===== config.mk =====
export PLATFORM = ihp-sg13g2
export DESIGN_NAME = trap_ctrl
export DESIGN_NICKNAME = d
export VERILOG_FILES = /design/src/rtl/trap_ctrl.sv
export SDC_FILE = /design/constraint.sdc
export NUM_CORES = 1
export LEC_CHECK = 0
export BUFFER_PORTS_ARGS = -buffer_cell sg13g2_buf_2
export CELL_PAD_IN_SITES_DETAIL_PLACEMENT = 0
export CELL_PAD_IN_SITES_GLOBAL_PLACEMENT = 1
export CORE_ASPECT_RATIO = 1.5
export CORE_MARGIN = 20
export CORE_UTILIZATION = 50
export CTS_BUF_LIST = sg13g2_buf_16
export CTS_CLUSTER_DIAMETER = 30
export DETAILED_ROUTE_END_ITERATION = 10
export PLACE_DENSITY_LB_ADDON = 0.1
export SLEW_MARGIN = 15
export SYNTH_ARGS = -nofsm -noshare
export SYNTH_HDL_FRONTEND = slang
export SYNTH_SLANG_ARGS = --single-unit
export TNS_END_PERCENT = 5

===== constraint.sdc =====
create_clock -name i_clk -period 6.2 [get_ports i_clk]
set_clock_uncertainty 0.15 [all_clocks]
set_input_delay 0.31 -clock i_clk [delete_from_list [all_inputs] [get_ports i_clk]]
set_output_delay 0.31 -clock i_clk [all_outputs]
set_load 0.01 [all_outputs]

===== src/rtl/trap_ctrl.sv =====
// Machine-mode trap controller: commits traps into the M-mode CSRs, handles mret and
// redirects fetch, and serves the CSR read/write port for the registers it owns.
module trap_ctrl #(
    parameter int unsigned      XLEN        = 32,
    parameter int unsigned      MXLEN       = 32,
    parameter int unsigned      CAUSE_W     = 5,
    parameter logic [MXLEN-1:0] RESET_MTVEC = 32'h0000_0000
) (
    input  logic               i_clk,
    input  logic               i_rst,
    input  logic               i_valid,
    input  logic [XLEN-1:0]    i_pc,
    input  logic               i_trap_req,
    input  logic [CAUSE_W-1:0] i_trap_cause,
    input  logic [MXLEN-1:0]   i_trap_tval,
    input  logic               i_mret,
    input  logic               i_csr_we,
    input  logic [11:0]        i_csr_addr,
    input  logic [MXLEN-1:0]   i_csr_wdata,
    output logic [MXLEN-1:0]   o_csr_rdata,
    output logic               o_csr_hit,
    output logic               o_redirect,
    output logic [XLEN-1:0]    o_redirect_pc,
    output logic               o_busy
);

    localparam logic [11:0] ADDR_MSTATUS  = 12'h300;
    localparam logic [11:0] ADDR_MTVEC    = 12'h305;
    localparam logic [11:0] ADDR_MSCRATCH = 12'h340;
    localparam logic [11:0] ADDR_MEPC     = 12'h341;
    localparam logic [11:0] ADDR_MCAUSE   = 12'h342;
    localparam logic [11:0] ADDR_MTVAL    = 12'h343;

    typedef enum logic [1:0] {StIdle, StTrap, StMret} state_e;

    state_e           state_q, state_d;
    logic [MXLEN-1:0] mtvec_q, mepc_q, mcause_q, mtval_q, mscratch_q;
    logic             mie_q, mpie_q;
    logic [XLEN-1:0]  target_q;

    logic take_trap, take_mret, csr_wr;

    // Commit-stage inputs only matter in IDLE; trap > mret > CSR write.
    assign take_trap = (state_q == StIdle) & i_valid & i_trap_req;
    assign take_mret = (state_q == StIdle) & i_valid & i_mret & ~i_trap_req;
    assign csr_wr    = (state_q == StIdle) & i_valid & i_csr_we & ~i_trap_req & ~i_mret;

    always_ff @(posedge i_clk or posedge i_rst) begin
        if (i_rst) begin
            state_q <= StIdle;
        end else begin
            state_q <= state_d;
        end
    end

    always_comb begin
        state_d = state_q;
        unique case (state_q)
            StIdle: begin
                if (take_trap) begin
                    state_d = StTrap;
                end else if (take_mret) begin
                    state_d = StMret;
                end
            end
            StTrap:  state_d = StIdle;
            StMret:  state_d = StIdle;
            default: state_d = StIdle;
        endcase
    end

    always_comb begin
        o_redirect = 1'b0;
        o_busy     = 1'b0;
        unique case (state_q)
            StTrap, StMret: begin
                o_redirect = 1'b1;
                o_busy     = 1'b1;
            end
            default: ;
        endcase
    end

    assign o_redirect_pc = target_q;

    always_ff @(posedge i_clk or posedge i_rst) begin
        if (i_rst) begin
            mtvec_q    <= {RESET_MTVEC[MXLEN-1:2], 2'b00};
            mepc_q     <= '0;
            mcause_q   <= '0;
            mtval_q    <= '0;
            mscratch_q <= '0;
            mie_q      <= 1'b0;
            mpie_q     <= 1'b0;
            target_q   <= '0;
        end else if (take_trap) begin
            mepc_q   <= {i_pc[XLEN-1:2], 2'b00};
            mcause_q <= {{(MXLEN-CAUSE_W){1'b0}}, i_trap_cause};
            mtval_q  <= i_trap_tval;
            mpie_q   <= mie_q;
            mie_q    <= 1'b0;
            target_q <= mtvec_q;
        end else if (take_mret) begin
            mie_q    <= mpie_q;
            mpie_q   <= 1'b1;
            target_q <= mepc_q;
        end else if (csr_wr) begin
            case (i_csr_addr)
                ADDR_MSTATUS: begin
                    mie_q  <= i_csr_wdata[3];
                    mpie_q <= i_csr_wdata[7];
                end
                ADDR_MTVEC:    mtvec_q    <= {i_csr_wdata[MXLEN-1:2], 2'b00};
                ADDR_MSCRATCH: mscratch_q <= i_csr_wdata;
                ADDR_MEPC:     mepc_q     <= {i_csr_wdata[MXLEN-1:2], 2'b00};
                ADDR_MCAUSE:   mcause_q   <= {1'b0, i_csr_wdata[MXLEN-2:0]};
                ADDR_MTVAL:    mtval_q    <= i_csr_wdata;
                default: ;
            endcase
        end
    end

    always_comb begin
        o_csr_rdata = '0;
        o_csr_hit   = 1'b1;
        case (i_csr_addr)
            ADDR_MSTATUS: begin
                o_csr_rdata[12:11] = 2'b11;  // MPP hardwired to M-mode
                o_csr_rdata[7]     = mpie_q;
                o_csr_rdata[3]     = mie_q;
            end
            ADDR_MTVEC:    o_csr_rdata = mtvec_q;
            ADDR_MSCRATCH: o_csr_rdata = mscratch_q;
            ADDR_MEPC:     o_csr_rdata = mepc_q;
            ADDR_MCAUSE:   o_csr_rdata = mcause_q;
            ADDR_MTVAL:    o_csr_rdata = mtval_q;
            default:       o_csr_hit   = 1'b0;
        endcase
    end

endmodule


Yosys cells after proc, flatten, opt, wreduce, memory -nomap -nowiden --
Cells that the tools add are included.
Storage, ports and cells: bits in registers 194, input bits 119, logic and storage cells 80
Cells by class: equality and inequality tests 10, muxes and demuxes 34, bitwise logic cells 11, reductions and logical operators 16
Operators with widths (number):
- 2-to-1 mux 32 bit | 14
- one-hot mux 19 bit (5 select lines) | 1
- == test 12 x 10 -> 1 bit (second input constant) | 6
- one-hot mux 3 bit (5 select lines) | 3
- one-hot mux 1 bit (6 select lines) | 2
- one-hot mux 2 bit (6 select lines) | 1
- 2-to-1 mux 1 bit | 10
- nonzero test 2 bit | 5
- AND reduction 3 bit | 3
- AND reduction 4 bit | 2
- bitwise AND 1 bit | 7
- 2-to-1 mux 2 bit | 3
- nonzero test 3 bit | 2
- OR reduction 6 bit | 1
- NOT 1 bit | 4
- != test 3 bit (second input constant) | 1
- == test 2 x 1 -> 1 bit (second input constant) | 1
- == test 2 bit (second input constant) | 1
- zero test 2 bit | 1
- != test 2 bit (second input constant) | 1
- AND reduction 2 bit | 1
- OR reduction 2 bit | 1

Depth between registers and ports, before layout --
depth in word-level cells 8, depth in mapped cells 9, depth with buffers taken out 6

Least setup slack after synthesis --
Ideal clock, no wire load.
path kind input port to flip-flop, from input i_trap_req, to register mepc_q[3], arrival time 1369 ps, setup slack 4559 ps, cell stages on the path 8, cell sequence buf_8 -> nor2_2 -> nand4_1 -> buf_4 -> nor4_2 -> buf_8 -> mux2_1 -> mux2_1
On the way: word-level cells in the longest chain between the ends 5, elaborated cells between the ends (all ways) 10
RTL lines:
- start, declared | RTL line 13 | input logic i_trap_req,
- NOT 1 bit | RTL line 45, 46
- bitwise AND 1 bit (2 in series) | RTL line 46 | assign csr_wr = (state_q == StIdle) & i_valid & i_csr_we & ~i_trap_req & ~i_mret;
- nonzero test 2 bit (no line)
- AND reduction 3 bit (no line)
- end signal, assigned | RTL line 97 | mepc_q <= {i_pc[XLEN-1:2], 2'b00};
- end signal, assigned | RTL line 115 | ADDR_MEPC: mepc_q <= {i_csr_wdata[MXLEN-1:2], 2'b00};
- end, declared | RTL line 37 | logic [MXLEN-1:0] mtvec_q, mepc_q, mcause_q, mtval_q, mscratch_q;
Several ways; a longest one is shown, not always the timed one. A chain may end at the register's enable or synchronous reset.

Final worst setup path --
from input i_csr_addr[1], to output o_csr_rdata[23]
On the way: word-level cells in the longest chain between the ends 2, elaborated cells between the ends (all ways) 6
RTL lines:
- start, declared | RTL line 18 | input logic [11:0] i_csr_addr,
- == test 12 x 10 -> 1 bit | RTL line 126 | case (i_csr_addr)
- one-hot mux 19 bit (5 select lines) * | RTL line 126
- end, declared | RTL line 20 | output logic [MXLEN-1:0] o_csr_rdata,
Every way passes the cells marked *; elsewhere a longest branch is shown, timed or not.

==> results.md <==
- Hold/Removal Path Class: in -> reg
- Flop-to-flop setup slack: approximately 3.6 ns
- P_leak: 991 nW
- DRT Wirelength: 42.7 mm
- Top cell type's share of synthesized area: 51.7%
- Critical path's slowest cell: nor3_1
- Dominant cells by area after synthesis: dfrbpq_1 52%, mux2_1 20%, a22oi_1 5.6%, nand2_1 4.4%, o21ai_1 3.2%
- Max incr delay on CP: 0.55 ns
- CP Launch Type: input port
- Tapcell Cnt: 0
- Post_cts resized: 0
- Initial antenna violation count: 0
- DRT Metal2 WL: 22.9 mm
- Predominant post-synthesis flop cell: dfrbpq_1
- # port buffers: 181
- Overall Global Routing Usage: roughly 11%
- Share of post-route cells with drive strength above 1: 23.9%
- Setup CP Type: in -> out
- Slew Viols, Final: 0
- Highest clock rate: approximately 340 MHz
- Max-fanout violation count: 1
- Most frequent CP cell: buf_1
- Largest net degree at the start of global routing: 17
- Root Driver: buf_16
- CP Capture Type: primary output
- Rel. slew slack: 74.8%
- WL Metal4: roughly 1.4 mm
- Worst-Skew Late Latency: 0.29 ns
- Total power: 3.78 mW
- Worst slew pin tran: about 0.63 ns
- # hold bufs at CTS: 0
- Via density: around 6.7
- Post-DP HPWL: ~33 mm
- Maximum clock path buffer count: 3
- CTS buffer count: 49
- Area leader, netlist: dfrbpq_1
- Max Cap Viol: 0
- GR Overflow Total: 0
- Die area: roughly 0.053 mm²
- Violated checks: fanout limit
- Drt pass-1 iters: 5
- Die width: ~190 µm
- Nets: 1292
- Die Y: about 270 µm
- DRC viols: 0
- Fin crit period: between 2 and 3 ns
- # setup viols final: 0
- CP Max Fanout: 8
- Worst r2r src: state_q[0]
- Fin crit share: 47.1%
- FF+latch count, synth: about 190
- Sequential area share after synthesis: 51.7%
- Min-delay src: i_trap_tval[15]
- Peak VDD IR: 4.78 mV
- Cell variety after synth: 35
- Via count: 7861
- Sink Count: 189
- Core area: about 0.035 mm²
- Routability congestion estimate: 0.555
- Crit-path cells: buf_2 -> nor4_2 -> nand2b_1 -> nor3_1 -> buf_1 -> buf_1 -> buf_1 -> nand2_1 -> nand2_1 -> buf_2
- # IOs: 186
- Std cell rows: 60
- Number of antenna diodes: 0
- Yosys warns: 1
- Post-route setup TNS: 0 ns
- Worst EP required: 5.74 ns
- Status: finished, violations left
- Cells after Synth: 900
- CTS tree: built
- Postcts setup bufs: 0
- Post-synthesis to final-layout area growth: 21.7%
- Number of global-route vias before repair: 8234
- Cell Area, Synth: 0.0179 mm²
- Avg Inst Size Synth: 19.9 µm²
- DR WL/cell: 36.4 µm
- Final Hold Viols: 0
- Unrepaired setup endpoints after global routing: no
- DR iter-0 viols: 544
- Worst Path Arrival: 2.46 ns
- First-pass GRT wire length: ~63 mm
- Antenna-violating nets left: 0
- Initial Util: between 50% and 60%
- Worst Setup SP: i_csr_addr[1]
- H-tree depth: 5
- Clock-pin slew on the worst setup and hold paths: roughly 0.02 ns
- PwrDens: 173 mW/mm²
- Wire length on Metal3: 18.5 mm
## worst paths after layout
check	end	depth (start not counted)
setup reg to reg	mcause_q[25]	8
setup / recovery	o_csr_rdata[23]	10
hold reg to reg	mcause_q[19]	2
min in group asynchronous	o_redirect_pc[29]	2
hold / removal	mtval_q[15]	2
max in group asynchronous	mepc_q[11]	7
## per-layer routing
layer   GRT usage, %  share of wire, %  vias up
Metal3          16.4                43      195
Metal1             -                 -     3922
Metal5             0                 0        -
Metal2          27.5                54     3744
Metal4         0.348               3.2        0
## stage by stage
stage	setup slack, ns	area [µm²]	cells	utilization, %	hold WS, ns
finish	3.28	21800	1174	62.4	0.0585
detailed placement	3.23	19600	1122	56.0	0.142
global route	2.99	21800	1174	62.4	0.0225
CTS	3.23	21800	1174	62.4	0.0265
global placement	3.22	19600	1122	56.0	0.133
floorplan	2.33	17900	901	-	0.122
## cell families after synthesis
group / share of synthesized area [%]
xor gates and xnor gates: 0.0811
DFF: 51.7
other: 0.0405
buffers and inverters: 5.14
muxes: 20.7
AOI/OAI and AO/OA: 12.5
and+or+nand+nor: 9.81
## cells in the mapped netlist, types with 3 or more instances
cell type and count:
a21oi_1 39, a21oi_2 20, a22oi_1 92, and2_1 7, buf_1 43, buf_2 19
buf_4 7, buf_8 8, dfrbpq_1 189, inv_1 10, mux2_1 198, mux4_1 3
nand2_1 109, nand2_2 22, nand2b_1 3, nand3_1 4, nor2_1 8, nor2b_1 31
nor3_1 3, nor4_2 3, o21ai_1 63
## final cells by class
| cell class | instances | area (µm²) |
|---|---|---|
| tie | 2 | 14.5 |
| sequential | 189 | 9260 |
| clock inverter | 3 | 16.3 |
| multi-input combinational | 621 | 7720 |
| timing repair buffer | 300 | 2510 |
| inverter | 10 | 54.4 |
| fill | 1722 | 13200 |
| clock buffer | 49 | 2220 |
## flip-flops by register name, summed over array words and instances (netlist names)
register	cells
mscratch_q	32
mtval_q	32
mcause_q	31
mepc_q	30
mtvec_q	30
o_redirect_pc	30
state_q	2
mie_q	1
mpie_q	1
## power by group
part / switching [mW] / total, mW / internal, mW
Combinational: 0.145 / 0.307 / 0.162
Sequential: 0.0606 / 1.87 / 1.81
Clock: 0.448 / 1.59 / 1.15
Total: 0.653 / 3.78 / 3.12
## cells in the final DEF, fill, tap and decap left out, types with 2 or more instances in the layout
cell type and n:
mux2_1 198, dfrbpq_1 189, buf_2 181, buf_1 119
nand2_1 109, a22oi_1 92, o21ai_1 63, buf_16 49
a21oi_1 39, nor2b_1 31, nand2_2 22, a21oi_2 20
inv_1 13, nor2_1 8, and2_1 7, nand3_1 4
nor3_1 3, nor4_2 3, nand2b_1 3, mux4_1 3
nor2_2 2, nand4_1 2, nor3_2 2, or4_1 2
tielo 2
## worst max-delay path, delay by kind of cell
family | cells | cell delay, ns
buf+inv | 5 | 1.04
simple gates | 5 | 1.10
Note: power is estimated with default switching activity, not from simulation.
